===== config.mk =====
export PLATFORM = asap7
export DESIGN_NAME = out_port_uart
export DESIGN_NICKNAME = d
export VERILOG_FILES = /design/src/rtl/mini_bit_pkg.sv /design/src/rtl/out_port_fifo.sv /design/src/rtl/out_port_uart.sv
export SDC_FILE = /design/constraint.sdc
export NUM_CORES = 1
export LEC_CHECK = 0
export BUFFER_PORTS_ARGS = -buffer_cell BUFx4_ASAP7_75t_R
export CORE_ASPECT_RATIO = 0.8
export CORE_MARGIN = 1
export CORE_UTILIZATION = 56
export CORNER = BC
export DETAILED_ROUTE_END_ITERATION = 16
export GPL_TIMING_DRIVEN = 0
export PLACE_DENSITY = 0.88
export SYNTH_ARGS = -nofsm -noshare
export SYNTH_HDL_FRONTEND = slang
export SYNTH_SLANG_ARGS = --single-unit

===== constraint.sdc =====
# times in ps, capacitances in fF
create_clock -name clk -period 190 [get_ports clk]
set_clock_uncertainty 10 [all_clocks]
set_input_delay 0 -clock clk [delete_from_list [all_inputs] [get_ports clk]]
set_output_delay 0 -clock clk [all_outputs]
set_load 1 [all_outputs]

===== src/rtl/mini_bit_pkg.sv =====
// rtl/mini_bit_pkg.sv - shared transmitter state encoding and frame constants
// Optional feature macro: OUT_PORT_UART_PARITY_EN (adds PARITY state, 11-bit frame).
package mini_bit_pkg;

`ifdef OUT_PORT_UART_PARITY_EN
    typedef enum logic [2:0] {
        ST_IDLE   = 3'd0,
        ST_START  = 3'd1,
        ST_DATA   = 3'd2,
        ST_PARITY = 3'd3,
        ST_STOP   = 3'd4
    } tx_state_t;

    localparam int FRAME_BITS = 11;
`else
    typedef enum logic [1:0] {
        ST_IDLE  = 2'd0,
        ST_START = 2'd1,
        ST_DATA  = 2'd2,
        ST_STOP  = 2'd3
    } tx_state_t;

    localparam int FRAME_BITS = 10;
`endif

    localparam int DATA_BITS = 8;

endpackage


===== src/rtl/out_port_fifo.sv =====
// rtl/out_port_fifo.sv - byte queue between the mini_bit strobe and the transmitter
// Ports: clk, reg_clear_n (async active-low), push/push_data, pop,
//        head (oldest entry, read from the storage flops), full, empty.
// A push while full is taken only when a pop happens in the same cycle.
module out_port_fifo #(
    parameter int FIFO_DEPTH = 4,
    parameter int WIDTH      = 8
) (
    input  logic             clk,
    input  logic             reg_clear_n,
    input  logic             push,
    input  logic [WIDTH-1:0] push_data,
    input  logic             pop,
    output logic [WIDTH-1:0] head,
    output logic             full,
    output logic             empty
);

    localparam int AW = $clog2(FIFO_DEPTH);

    logic [WIDTH-1:0] mem [FIFO_DEPTH];
    logic [AW:0]      wr_ptr;
    logic [AW:0]      rd_ptr;
    logic             do_push;
    logic             do_pop;

    // Extra pointer MSB separates full from empty when the index bits match.
    assign empty   = (wr_ptr == rd_ptr);
    assign full    = (wr_ptr[AW] != rd_ptr[AW]) && (wr_ptr[AW-1:0] == rd_ptr[AW-1:0]);
    assign do_pop  = pop && !empty;
    assign do_push = push && (!full || do_pop);
    assign head    = mem[rd_ptr[AW-1:0]];

    always_ff @(posedge clk or negedge reg_clear_n) begin
        if (!reg_clear_n) begin
            wr_ptr <= '0;
            rd_ptr <= '0;
        end else begin
            if (do_push) wr_ptr <= wr_ptr + 1'b1;
            if (do_pop)  rd_ptr <= rd_ptr + 1'b1;
        end
    end

    always_ff @(posedge clk) begin
        if (do_push) mem[wr_ptr[AW-1:0]] <= push_data;
    end

endmodule


===== src/rtl/out_port_uart.sv =====
// rtl/out_port_uart.sv - mini_bit output port: queued bytes sent as async serial frames
// Ports: clk, reg_clear_n (async active-low), bus[7:0] + tx strobe (rising edge enqueues),
//        serial_out (idle high, registered), busy, full, overflow (sticky drop flag).
// Optional feature macro: OUT_PORT_UART_PARITY_EN (even parity bit between data and stop).
module out_port_uart
    import mini_bit_pkg::*;
#(
    parameter int CLKS_PER_BIT = 4,
    parameter int FIFO_DEPTH   = 4
) (
    input  logic       clk,
    input  logic       reg_clear_n,
    input  logic [7:0] bus,
    input  logic       tx,
    output logic       serial_out,
    output logic       busy,
    output logic       full,
    output logic       overflow
);

    localparam logic [7:0] BAUD_LAST = 8'(CLKS_PER_BIT - 1);

    tx_state_t  state;
    tx_state_t  state_next;
    logic [7:0] baud;
    logic [2:0] bit_idx;
    logic [7:0] shift_data;
    logic       tx_q;
    logic       tx_rise;
    logic       busy_q;
    logic       pop;
    logic       fifo_full;
    logic       fifo_empty;
    logic [7:0] head;
    logic       bit_last;
    logic       line_bit;

    assign tx_rise  = tx && !tx_q;
    assign bit_last = (baud == BAUD_LAST);
    assign full     = fifo_full;
    // busy_q holds busy for the cycle serial_out still shows the stop bit.
    assign busy     = (state != ST_IDLE) || busy_q || !fifo_empty;

    out_port_fifo #(
        .FIFO_DEPTH (FIFO_DEPTH),
        .WIDTH      (8)
    ) u_fifo (
        .clk         (clk),
        .reg_clear_n (reg_clear_n),
        .push        (tx_rise),
        .push_data   (bus),
        .pop         (pop),
        .head        (head),
        .full        (fifo_full),
        .empty       (fifo_empty)
    );

    always_comb begin
        state_next = state;
        pop        = 1'b0;
        unique case (state)
            ST_IDLE: begin
                if (!fifo_empty) begin
                    pop        = 1'b1;
                    state_next = ST_START;
                end
            end
            ST_START: begin
                if (bit_last) state_next = ST_DATA;
            end
            ST_DATA: begin
                if (bit_last && (bit_idx == 3'd7)) begin
`ifdef OUT_PORT_UART_PARITY_EN
                    state_next = ST_PARITY;
`else
                    state_next = ST_STOP;
`endif
                end
            end
`ifdef OUT_PORT_UART_PARITY_EN
            ST_PARITY: begin
                if (bit_last) state_next = ST_STOP;
            end
`endif
            ST_STOP: begin
                // Chain straight into the next frame so the line has no idle gap.
                if (bit_last) begin
                    if (!fifo_empty) begin
                        pop        = 1'b1;
                        state_next = ST_START;
                    end else begin
                        state_next = ST_IDLE;
                    end
                end
            end
            default: state_next = ST_IDLE;
        endcase
    end

    always_comb begin
        line_bit = 1'b1;
        unique case (state)
            ST_START:  line_bit = 1'b0;
            ST_DATA:   line_bit = shift_data[bit_idx];
`ifdef OUT_PORT_UART_PARITY_EN
            ST_PARITY: line_bit = ^shift_data;
`endif
            default:   line_bit = 1'b1;
        endcase
    end

    always_ff @(posedge clk or negedge reg_clear_n) begin
        if (!reg_clear_n) begin
            state      <= ST_IDLE;
            baud       <= 8'd0;
            bit_idx    <= 3'd0;
            shift_data <= 8'd0;
            tx_q       <= 1'b0;
            busy_q     <= 1'b0;
            overflow   <= 1'b0;
            serial_out <= 1'b1;
        end else begin
            state      <= state_next;
            tx_q       <= tx;
            busy_q     <= (state != ST_IDLE);
            serial_out <= line_bit;
            if ((state_next != state) || (state == ST_IDLE) || bit_last) begin
                baud <= 8'd0;
            end else begin
                baud <= baud + 8'd1;
            end
            if ((state == ST_DATA) && bit_last) begin
                bit_idx <= bit_idx + 3'd1;
            end
            if (pop) begin
                shift_data <= head;
            end
            if (tx_rise && fifo_full && !pop) begin
                overflow <= 1'b1;
            end
        end
    end

endmodule


; After elaboration in Yosys (flattened, before gate mapping)
; Memories as Yosys holds them, arrays and structs flattened. A register that Yosys moved wholly into a read port is not among the register bits.
; Cells that the tools add are included.
[classes]
n_addsub = 4
order_cmp = 1
n_reduce_logical = 20
n_eq_ne = 9
n_mux = 15
[ops]
columns = op, n
row1 = "3-bit by 1-bit adder with 3-bit output, second input constant", 3
row2 = "8-bit by 1-bit adder with 8-bit output, second input constant", 1
row3 = "8-bit by 2-bit equality test with 1-bit output, second input constant", 1
row4 = 1-bit logical AND, 8
row5 = 2-bit two-way mux, 4
row6 = 8-bit two-way mux, 1
row7 = 2-bit one-hot mux with 4 select lines, 1
row8 = 1-bit two-way mux, 6
row9 = 1-bit logical NOT, 5
row10 = 1-bit logical OR, 5
row11 = "2-bit equality test, second input constant", 2
row12 = "3-bit by 4-bit < comparator with 1-bit output, second input constant", 1
row13 = 1-bit one-hot mux with 2 select lines, 2
row14 = 1-bit binary-select mux with 3-bit select, 1
row15 = 3-bit equality test, 1
row16 = "3-bit equality test, second input constant", 1
row17 = "2-bit by 1-bit equality test with 1-bit output, second input constant", 1
row18 = 2-bit equality test, 1
row19 = 2-bit logical NOT, 1
row20 = 2-bit inequality test, 1
row21 = 2-bit nonzero test, 1
row22 = 1-bit inequality test, 1
[totals]
memories = 1
output_inout_bits = 4
wordCells = 59
reg_bits = 23
inputBits = 11
mem_bits_rw = 32
[mem_list]
columns = name, words, width, read_ports, rd_ports_with_merged_regs, wr, line
row1 = u_fifo.mem, 4, 8, 1, 1, 1, out_port_fifo.sv:21  ; logic [WIDTH-1:0] mem [FIFO_DEPTH];

; Depth between registers and ports, before layout
; Gate-level depths: netlist of the first run.
[depth]
ltp_word = 9
ltp_mapped = 7
mapped_depth_nobuf = 4

; By module
; A second synthesis of the first run with hierarchy kept.
[hier_totals]
cells_unflattened = 352
area_unflattened_um2 = 47.822
[modules_own_cells]
columns = module, seq_area_each_um2, instances, area_per_inst_um2, cells_per_inst
row1 = out_port_fifo, 11.606, 1, 28.548, 227
row2 = out_port_uart, 9.477, 1, 19.275, 125

; Least setup slack after synthesis of the first run
; No wires, ideal clock.
[synth_path]
path_type = register to register
from = reg state[0]
to = mem u_fifo.mem[3][0]
setup_time_ps = 15.1
stages_incl_launch_ff = 6
path_slack_ps = -23.3
synth_period_minus_slack_ps = 213.3
arrival_time_ps = 188.1
n_path_buf = 1
cell_sequence = DFFASRHQNx1 > OR2x2 > OR5x1 > BUFx4f > AOI21x1 > OA21x2
[synth_via]
elab_chain_len = 7
word_cells_on_any_way = 8
[synth_rtl]
columns = item, line
row1 = "start, declared", out_port_uart.sv:23  ; tx_state_t state;
row2 = "start signal, assigned", out_port_uart.sv:123  ; state <= state_next;
row3 = 2-bit equality test or 2-bit logical NOT (tied branches), out_port_uart.sv:61  ; unique case (state)
row4 = 1-bit one-hot mux with 2 select lines *, out_port_uart.sv:61
row5 = 1-bit logical AND *, out_port_fifo.sv:30  ; assign do_pop = pop && !empty;
row6 = 1-bit logical OR *, out_port_fifo.sv:31  ; assign do_push = push && (!full || do_pop);
row7 = 1-bit logical AND *, out_port_fifo.sv:31
row8 = 1-bit two-way mux *, out_port_fifo.sv:45  ; if (do_push) mem[wr_ptr[AW-1:0]] <= push_data;
row9 = 1-bit two-way mux (not written as such) *, out_port_fifo.sv:45
row10 = "end, declared", out_port_fifo.sv:21
; Every way passes the cells marked *; elsewhere a longest branch is shown, timed or not.

; Worst setup path after layout of the first run
[layout_path]
from = reg state[0]
to = reg u_fifo.wr_ptr[2]
[layout_via]
elab_chain_len = 5
word_cells_on_any_way = 6
[layout_rtl]
columns = item, line
row1 = 2-bit equality test or 2-bit logical NOT (tied branches), out_port_uart.sv:61
row2 = 1-bit one-hot mux with 2 select lines *, out_port_uart.sv:61
row3 = 1-bit logical AND *, out_port_fifo.sv:30
row4 = 1-bit logical OR *, out_port_fifo.sv:31
row5 = 1-bit logical AND *, out_port_fifo.sv:31
row6 = "end signal, assigned", out_port_fifo.sv:39  ; if (do_push) wr_ptr <= wr_ptr + 1'b1;
row7 = "end, declared", out_port_fifo.sv:22  ; logic [AW:0] wr_ptr;
; Marks and branches as above.
; A chain may end at the register's enable or synchronous reset.

==> summary.md, run 1 <==
| Metric | Value |
|---|---|
| Placer Congestion | 0.569 |
| Vias in the first global route | 3,510 |
| Final Hold Fails | 8 |
| Nets@finish | 474 |
| Post-synthesis register bit count | 63 |
| Endpoints failing setup | 49 |
| Slowest-stage cell, CP | DFFASRHQNx1 |
| Via count | 3,784 |
| Placed cell areas | 57.8 um^2 |
| PwrDens | 49,100 nW/um^2 |
| Post-Synthesis Cell Area | 52.5 um^2 |
| Yosys warns | 1 |
| Comb power frac | 57.2% |
| Core area | 90.4 um^2 |
| M2 Wirelength | 394 um |
| Final cell count without fillers | 530 |
| Sw frac | 36.9% |
| Sw Pwr | 1.18 mW |
| Critical Path Max Stage Delay | 43 ps |
| CTS tree | done |
| Yosys top cell by area | DFFASRHQNx1 |
| Critical-path cell list | BUFx6f > OR2x2 > OR5x1 > BUFx6f > AOI21x1 > BUFx6f > XNOR2x1 |
| Post-Synthesis Cells | 348 |
| PortBufs | 14 |
| Clk sinks | 63 |
| FMAX | 4790 MHz |
| Power share of the clock group | 11.9% |
| Asr flop ratio synth | 49.2% |
| Placed insts | 454 |
| Pleak | 36.9 nW |
| Failing checks | hold timing, setup timing |
| Post-route ant nets | 0 |
| Min-Delay Path Class | in2async |
| Slew @ Worst Pin | 105 ps |
| Share of post-route cells with drive strength above 1 | 50.6% |
| Synth area leaders | DFFASRHQNx1 22%, DFFHQNx1 18%, AO211x2 14% |
| Setup_tns | -723 ps |
| Worst path required time | 212 ps |
| Average size of a mapped cell | 0.151 um^2 |
| Number of placed I/O pins | 15 |
| Tcrit/Tclk final | 110% |
| Total Power | 3.20 mW |
| Vias per Instance | 7.14 |
| First-pass GRT wire length | 1760 um |
| Row cnt | 31 |
| Top-area cell type share of the netlist area | 22.4% |
| Critical Path Most Common Cell | BUFx6f |
| HPWL after DPL | 675 um |
| Crit path launch type | flop |
| Clock Root Buffer | BUFx4 |
| H-tree depth | 3 |
| Final Routed Wirelength | 1130 um |
| Worst-path fanout max | 9 |
| Die H | 10.7 um |
| Total of max-cap violations | 0 |
| Sequential area share after synthesis | 40.1% |
| TritonCTS buffer count | 9 |
| Min cycle time layout | 209 ps |
| Internal | 2.02 mW |
| All-layer global routing usage | 10.2% |
| M3 Wirelength | 595 um |
| Endpoint class of the critical path | flop |
| M4 wire length | 119 um |
| Die width | 12.8 um |
| Sequential power share | 30.8% |
| Worst vdd ir | 18.6 mV |
| Pins over their slew limit | 0 |
| # DRC | 0 |
| Layout Cell Area excl Fill | 65.3 um^2 |
| # diodes | 0 |
| CP Class | reg2reg |
| Slew HR | 67.2% |
| Wire length per cell | 2.12 um |
| Synth cell types | 33 |
| Min Hold Slack | -1.46 ps |
| Drt first-iter violations | 75 |
| Layout area overhead | 24.3% |
| Initial DRT Pass Iterations | 4 |
| Overflow after GRT | 0 |
| Status | finished, violations left |
| Worst-Skew Late Latency | 47 ps |
| Utilization after layout | 72.2% |
| Largest net degree at the start of global routing | 32 |
| Max Root-Sink Buffers | 2 |
| Prevailing post-synth register cell | DFFHQNx1 |
| Die area | 137 um^2 |
| Cell with the most instances after synthesis | INVx1 |
| Slack of the critical path | -18.7 ps |
| RSZ-0062 raised after global routing | true |
| CP arrival | 231 ps |
| Commonest cells in the synthesized netlist | 53 x INVx1, 43 x OA21x2, 32 x AO211x2, 32 x DFFHQNx1, 31 x DFFASRHQNx1 |
| Starting Density | 58.1% |
| CTS clock-pin slew for the worst setup and hold paths | 16 ps |
-- routing by layer --
| metal | share of wire (%) | track usage, % |
|---|---|---|
| M5 | 1.3 | 1.58 |
| M7 | 0 | 0 |
| M6 | 0 | 0 |
| M4 | 11 | 2.50 |
| M3 | 53 | 22.1 |
| M2 | 35 | 23.3 |
-- worst max-delay path: cells and delay by family, from the launching register on --
family	cells	cell delay [ps]
buffers and inverters	3	56
DFF	1	43
AOI/OAI and AO/OA	1	10
xor gates and xnor gates	1	16
and+or+nand+nor	2	56
-- power groups by stage --
stage	registers (mW)	clock network, mW	logic [mW]
after floorplan	1.01	0	1.36
after global placement	1.02	0	1.50
after detailed placement	1.03	0	1.52
after CTS	0.982	0.378	1.77
after global routing	0.998	0.397	1.88
final	0.988	0.383	1.83
-- repair_timing --
item,CTS,global route
gates resized for setup,14,3
hold endpoints to repair,67,0
hold buffers,29,0
gates cloned,3,0
setup buffers,22,7
pin swaps,13,14
setup endpoints to repair,52,51
-- layout by cell type, fill, tap and decap left out, types with 2 or more instances in the layout --
cell type / instances
AND2x2: 7
AND3x1: 5
AND4x1: 5
AO211x2: 32
AO21x1: 19
AO31x2: 8
AOI21x1: 5
BUFx12f: 3
BUFx2: 42
BUFx3: 22
BUFx4: 22
BUFx4f: 6
BUFx6f: 13
DFFASRHQNx1: 31
DFFHQNx1: 32
INVx1: 53
INVx3: 2
NAND2x1: 22
NAND3x2: 2
NOR2x1: 9
OA211x2: 12
OA21x2: 43
OR2x2: 4
OR3x1: 8
OR5x1: 3
TIEHIx1: 31
XNOR2x2: 10
XOR2x2: 4
-- cell type report --
class / instances / area, um^2
multi-input cells: 210 / 27.7
fillers: 341 / 25.1
flip-flops and latches: 63 / 21.1
repair buffers: 74 / 6.88
plain buffers: 21 / 2.42
inverters: 53 / 2.32
well taps: 62 / 1.81
clock buffers: 14 / 1.55
tie cells: 31 / 1.36
clock inverters: 2 / 0.146
-- worst paths after layout --
kind	from	end	slack, ps	cells after the start
max	state[0]	u_fifo.wr_ptr[2]	-19	7
min	reg_clear_n	u_fifo.rd_ptr[0]	-1	4
max reg2reg	state[0]	u_fifo.wr_ptr[2]	-19	7
min reg2reg	u_fifo.mem[0][1]	u_fifo.mem[0][1]	37	2
max in group asynchronous	reg_clear_n	serial_out	129	4
min in group clk	bus[7]	u_fifo.mem[3][7]	1	5
-- through the flow --
step / hold slack [ps] / worst slack, ps
floorplan: -35.8 / -19.9
global placement: -2.58 / -35.9
detailed placement: -2.57 / -38.7
CTS: 0.0585 / -15.0
global route: 0.428 / -21.0
finish: -1.46 / -18.7
-- sequential cells by signal, summed over array words and instances (netlist names) --
name and count:
shift_data 8, overflow 1, serial_out 1, u_fifo.rd_ptr 3, u_fifo.wr_ptr 3, u_fifo.mem 32
busy_q 1, baud 8, bit_idx 3, state 2, tx_q 1
-- logic make-up after synthesis --
| kind of cell | after synthesis | synth area share, % |
|---|---|---|
| buf+inv | 75 | 8.16 |
| flops | 63 | 40.1 |
| simple gates | 70 | 12.5 |
| other cells | 1 | 0.0832 |
| xor+xnor | 15 | 4.61 |
| compound gates | 124 | 34.5 |
Note: power is estimated with default switching activity, not from simulation.
==> inputs of run 2 (changes only) <==
Settings changed: ABC_AREA from default to 1, SLEW_MARGIN from default to 10.
==> summary.md, run 2 <==
| Metric | Value |
|---|---|
| Status | finished, violations left |
| Failing checks | setup timing |
| H-tree depth | 3 (unchanged) |
| Die area | 141 um^2 (+3.2%) |
| Final Hold Fails | 0 (-8) |
| Reg2Reg Depth | 10 (+3) |
| Crit path from | baud[2] |
| PortBufs | 6 (-8) |
| Endpoints failing setup | 47 (-4.1%) |
| Vias per Instance | 6.42 (-10%) |
| Pins over their slew limit | 0 (unchanged) |
| Die width | 13.0 um (+1.6%) |
| Sequential area share after synthesis | 38.6% (-1.5 points) |
| Crit path launch type | flop |
| Post-Synthesis Cells | 381 (+9.5%) |
| Worst-Skew Late Latency | 47 ps (about the same) |
| Average size of a mapped cell | 0.143 um^2 (-5.1%) |
| Largest register FFs | 32 (unchanged) |
| Tcrit/Tclk final | 110% (+0.40 points) |
| Vias in the first global route | 3,480 (-0.85%) |
| Leading cell type in the layout, fill and taps excluded | INVx1 |
| Dpl ws | -37.5 ps (+1.21 ps) |
| Max Root-Sink Buffers | 2 (unchanged) |
| Starting Density | 57.7% (-0.48 points) |
| Prevailing post-synth register cell | DFFHQNx1 |
| CP arrival | 231 ps (about the same) |
| FMAX | 4770 MHz (-0.36%) |
| M2 Wirelength | 368 um (-6.6%) |
| Row cnt | 32 (+3.2%) |
| Number of placed I/O pins | 15 (unchanged) |
| Largest net degree at the start of global routing | 32 (unchanged) |
| Synth area leaders | DFFASRHQNx1 22%, DFFHQNx1 17%, OAI21x1 12% |
| Yosys warns | 1 (unchanged) |
| Slew HR | 68.1% (+0.92 points) |
| Worst Setup EP | u_fifo.wr_ptr[1] |
| Post-route ant nets | 0 (unchanged) |
| Wire length per cell | 1.83 um (-14%) |
| Total of max-cap violations | 0 (unchanged) |
| TritonCTS buffer count | 9 (unchanged) |
| Post-Synthesis Cell Area | 54.6 um^2 (+3.9%) |
| Worst vdd ir | 19.3 mV (+4.2%) |
| Clock Root Buffer | BUFx4 |
| All-layer global routing usage | 9.41% (-0.83 points) |
| CTS tree | done |
| Pleak | 41.8 nW (+13%) |
| PwrDens | 44,900 nW/um^2 (-8.4%) |
| Initial DRT Pass Iterations | 4 (unchanged) |
| Most frequent cells in the layout | 57 x INVx1, 56 x OAI21x1, 45 x BUFx2 |
| Worst-path fanout max | 5 (-4) |
| Slack of the critical path | -19.4 ps (-0.754 ps) |
| Endpoint class of the critical path | flop |
| Via count | 3,612 (-4.5%) |
| CTS clock-pin slew for the worst setup and hold paths | 17 ps (about the same) |
| Reg2Reg Setup Slack | -19 ps (about the same) |
| Core area | 94.7 um^2 (+4.8%) |
| RR Endpoint | u_fifo.wr_ptr[1] |
| Yosys top cell by area | DFFASRHQNx1 |
| Min-Delay Path Class | in2reg |
| Post-synthesis register bit count | 63 (unchanged) |
| Nets@finish | 505 (+6.5%) |
| HPWL after DPL | 618 um (-8.4%) |
| Die H | 10.8 um (+1.6%) |
| Min Hold Slack | 3.92 ps (+5.39 ps) |
| Overflow after GRT | 0 (unchanged) |
| Asr flop ratio synth | 49.2% (unchanged) |
| First-pass GRT wire length | 1690 um (-4.3%) |
| Placer Congestion | 0.508 (-11%) |
| R2r startpoint | baud[2] |
| Commonest cells in the synthesized netlist | 57 x INVx1, 56 x OAI21x1, 33 x NAND3x1 |
| Synth cell types | 28 (-15%) |
| Clk sinks | 63 (unchanged) |
| M4 wire length | 83 um (-30%) |
| Layout area overhead | 26.2% |
| Drt first-iter violations | 54 (-28%) |
| Hold path depth | 6 |
| Fillers | 385 (+13%) |
| CP Class | reg2reg |
| Final Routed Wirelength | 1030 um (-8.7%) |
| M3 Wirelength | 557 um (-6.4%) |
| Top-area cell type share of the netlist area | 21.5% (-0.84 points) |
| RSZ-0062 raised after global routing | true |
| Layout Cell Area excl Fill | 68.9 um^2 (+5.5%) |
| # DRC | 0 (unchanged) |
| # diodes | 0 (unchanged) |
| Share of post-route cells with drive strength above 1 | 40.3% (-10 points) |
| Cell with the most instances after synthesis | INVx1 |
| Placed cell areas | 58.6 um^2 (+1.3%) |
| Worst path required time | 212 ps (about the same) |
| Min cycle time layout | 209 ps (+0.754 ps) |
| Slew @ Worst Pin | 102 ps (-2.96 ps) |
[run 2: layout make-up]
class | count | area (um^2) | share of cell area [%]
plain buffers | 21 | 2.77 | 4.02
clock buffers | 15 | 1.91 | 2.77
clock inverters | 1 | 0.0875 | 0.127
inverters | 63 | 2.89 | 4.19
multi-input cells | 231 | 29.5 | 42.8
flip-flops and latches | 63 | 21.1 | 30.6
well taps | 64 | 1.87 | 2.71
tie cells | 31 | 1.36 | 1.97
repair buffers | 74 | 7.42 | 10.8
[run 2: kinds of logic after synthesis]
| kind of cell | count (synthesis) | synth area share (%) |
|---|---|---|
| xor gates and xnor gates | 10 | 2.99 |
| AOI/OAI and AO/OA | 97 | 20.1 |
| other | 1 | 0.0801 |
| and+or+nand+nor | 124 | 28.1 |
| buffers and inverters | 86 | 10.1 |
| DFF | 63 | 38.6 |
[run 2: metrics by stage]
stage	TNS, ps	total power [mW]	instances	util (%)
global route	-874	3.19	563	72.8
global placement	-1195	2.36	481	61.9
CTS	-412	3.03	560	71.6
detailed placement	-1308	2.38	481	61.9
finish	-647	3.09	563	72.8
floorplan	-615	2.24	411	-
[run 2: critical path: stages, from the launching register on]
cell	delay, ps
DFFASRHQNx1	48
NAND2x1	16
BUFx3	16
NOR2x1	10
AOI21x1	15
OAI21x1	14
NAND2x2	16
BUFx3	18
BUFx12f	14
NAND2x1	8
OAI21x1	6
[run 2: power by group]
part	internal [mW]	switching, mW	total [mW]
logic	0.723	1.02	1.74
clock network	0.246	0.183	0.429
registers	0.813	0.110	0.922
total	1.78	1.31	3.09
[run 2: worst min-delay path by stage]
stage / start / to
2_1_floorplan: reg_clear_n / serial_out
3_3_place_gp: tx / tx_q
3_5_place_dp: tx / tx_q
4_1_cts: bus[2] / u_fifo.mem[0][2]
5_1_grt: bus[7] / u_fifo.mem[1][7]
6_report: bus[7] / u_fifo.mem[1][7]
[run 2: layer usage]
metal	part of all wire (%)	up-vias	track usage [%]
M4	8.1	22	2.63
M2	36	2014	21.1
M7	0	-	0
M3	54	180	19.8
M1	-	1396	-
M6	0	0	0
M5	1.8	0	2.29
[run 2: timing repair]
action	4_1_cts	5_1_grt
gates resized for setup	33	11
hold endpoints to repair	65	0
setup endpoints to repair	47	54
gates cloned	4	0
setup buffers	28	4
hold buffers	33	0
pin swaps	22	10
==> inputs of run 3 (changes only) <==
Settings changed: PLACE_DENSITY 0.88 to 0.76.
==> summary.md, run 3 (synthesis gave the netlist of run 2 again) <==
| Metric | Value |
|---|---|
| Status | finished, violations left |
| Failing checks | setup timing |
| Slew @ Worst Pin | 104 ps (+1.95 ps) |
| PortBufs | 6 (unchanged) |
| Starting Density | 57.7% (unchanged) |
| Utilization after layout | 75.7% (+2.9 points) |
| PwrDens | 44,800 nW/um^2 (-0.30%) |
| Critical-path cell list | NAND2x1 > BUFx3 > NOR2x2 > AOI21x1 > OAI21x1 > NAND2x2 > BUFx6f > BUFx12f > OAI21x1 > NAND2x2 |
| Most frequent cells in the layout | 56 x INVx1, 56 x OAI21x1, 46 x BUFx2 |
| Overflow after GRT | 0 (unchanged) |
| Number of placed I/O pins | 15 (unchanged) |
| Die area | 141 um^2 (unchanged) |
| Initial DRT Pass Iterations | 4 (unchanged) |
| Pins over their slew limit | 0 (unchanged) |
| M4 wire length | 115 um (+39%) |
| Wire length per cell | 1.80 um (-1.6%) |
| Reg2Reg Setup Slack | -14 ps (+6 ps) |
| Max Root-Sink Buffers | 2 (unchanged) |
| Tcrit/Tclk final | 107% (-3.0 points) |
| Pleak | 44.5 nW (+6.5%) |
| Slew HR | 67.5% (-0.61 points) |
| Fillers | 374 (-2.9%) |
| Share of post-route cells with drive strength above 1 | 44.2% (+3.9 points) |
| Die width | 13.0 um (unchanged) |
| Final Hold Fails | 0 (unchanged) |
| Critical Path Max Stage Delay | 47 ps (about the same) |
| Endpoint class of the critical path | flop |
| Clk sinks | 63 (unchanged) |
| Worst-path fanout max | 5 (unchanged) |
| Layout area overhead | 31.2% |
| Vias per Instance | 6.39 (-0.35%) |
| Worst vdd ir | 16.8 mV (-13%) |
| Slack of the critical path | -13.8 ps (+5.67 ps) |
| Total of max-cap violations | 0 (unchanged) |
| Slowest-stage cell, CP | DFFASRHQNx1 |
| Vias in the first global route | 3,395 (-2.4%) |
| Worst-Skew Late Latency | 47 ps (about the same) |
| Worst path required time | 219 ps (+7 ps) |
| HPWL after DPL | 631 um (+2.1%) |
| Largest net degree at the start of global routing | 32 (unchanged) |
| Largest register FFs | 32 (unchanged) |
| Min Hold Slack | 6.74 ps (+2.82 ps) |
| Placed insts | 481 (unchanged) |
| Register Area | 21.1 um^2 (unchanged) |
| H-tree depth | 3 (unchanged) |
| Nets@finish | 524 (+3.8%) |
| WP depth | 10 (unchanged) |
| Crit path launch type | flop |
| Row cnt | 32 (unchanged) |
| RSZ-0062 raised after global routing | true |
| Core area | 94.7 um^2 (unchanged) |
| FMAX | 4910 MHz (+2.8%) |
| All-layer global routing usage | 8.88% (-0.53 points) |
| Delay-heaviest family, CP | buffers and inverters |
| Post-route ant nets | 0 (unchanged) |
| Via count | 3,721 (+3.0%) |
| Final cell count without fillers | 582 (+3.4%) |
| # diodes | 0 (unchanged) |
| Drt first-iter violations | 42 (-22%) |
| Clock Root Buffer | BUFx4 |
| Min-Delay Path Class | in2async |
| Reg2Reg Depth | 10 (unchanged) |
| Final Routed Wirelength | 1050 um (+1.8%) |
| Die H | 10.8 um (unchanged) |
| TritonCTS buffer count | 9 (unchanged) |
| Worst path bufs/invs | 3 (unchanged) |
| Endpoints failing setup | 45 (-4.3%) |
| Area taken by multi-input logic gates | 30.5 um^2 (+3.3%) |
| CTS tree | done |
| M2 Wirelength | 379 um (+3.0%) |
| # DRC | 0 (unchanged) |
| CTS clock-pin slew for the worst setup and hold paths | 17 ps (about the same) |
| First-pass GRT wire length | 1600 um (-5.4%) |
| CP Class | reg2reg |
| Total Power | 3.21 mW (+3.7%) |
| Min cycle time layout | 204 ps (-5.67 ps) |
| CP arrival | 232 ps (about the same) |
| M3 Wirelength | 532 um (-4.5%) |
| Placer Congestion | 0.527 (+3.8%) |
[run 3: worst register-to-register path: cells and delay by family (launching register included)]
family                 cells  stage delay (ps)
and+or+nand+nor            4               49
buffers and inverters      3               53
AOI/OAI and AO/OA          3               37
DFF                        1               47
[run 3: path summary, 6_finish.rpt]
check,start,to
min reg2reg,shift_data[0],shift_data[0]
max,baud[4],u_fifo.mem[1][2]
min,reg_clear_n,state[1]
max in group asynchronous,reg_clear_n,serial_out
min in group clk,bus[3],u_fifo.mem[1][3]
max reg2reg,baud[4],u_fifo.mem[1][2]
[run 3: final cells by class]
| class | instances | area share, % |
|---|---|---|
| Sequential cell | 63 | 29.4 |
| Tie cell | 31 | 1.89 |
| Clock inverter | 3 | 0.326 |
| Inverter | 63 | 4.09 |
| Multi-Input combinational cell | 231 | 42.6 |
| Timing Repair Buffer | 93 | 12.6 |
| Clock buffer | 13 | 2.54 |
| Buffer | 21 | 3.99 |
| Tap cell | 64 | 2.60 |
[run 3: report_power, final]
| group | switching (mW) | total (mW) | internal [mW] | leakage, nW |
|---|---|---|---|---|
| logic | 1.05 | 1.84 | 0.784 | 34.3 |
| clock network | 0.196 | 0.448 | 0.251 | 1.71 |
| registers | 0.112 | 0.924 | 0.812 | 8.48 |
[run 3: repair_timing]
item                                    4_1_cts  5_1_grt
hold buffers                                 33        0
setup buffers                                32       17
pin swaps                                    17       19
endpoints found under the hold margin        65        0
endpoints found under the setup margin       47       53
cloned                                        4        3
resized for setup                            27       33
[run 3: metrics by stage]
stage               worst slack [ps]  setup TNS (ps)  instance area, um^2
detailed placement             -37.5           -1338                 58.6
global route                   -18.9            -661                 71.7
floorplan                      -19.8            -615                 56.1
finish                         -13.8            -417                 71.7
global placement               -37.4           -1293                 58.6
CTS                            -9.59            -282                 67.5
[run 3: routing by layer]
metal  up-vias  part of all wire [%]  global-route usage, %
M1        1429                     -                      -
M2        2055                    36                   22.0
M3         216                    51                   17.3
M4          21                    11                   2.12
M5           0                   1.8                   2.09
M6           0                     0                      0
M7           -                     0                      0
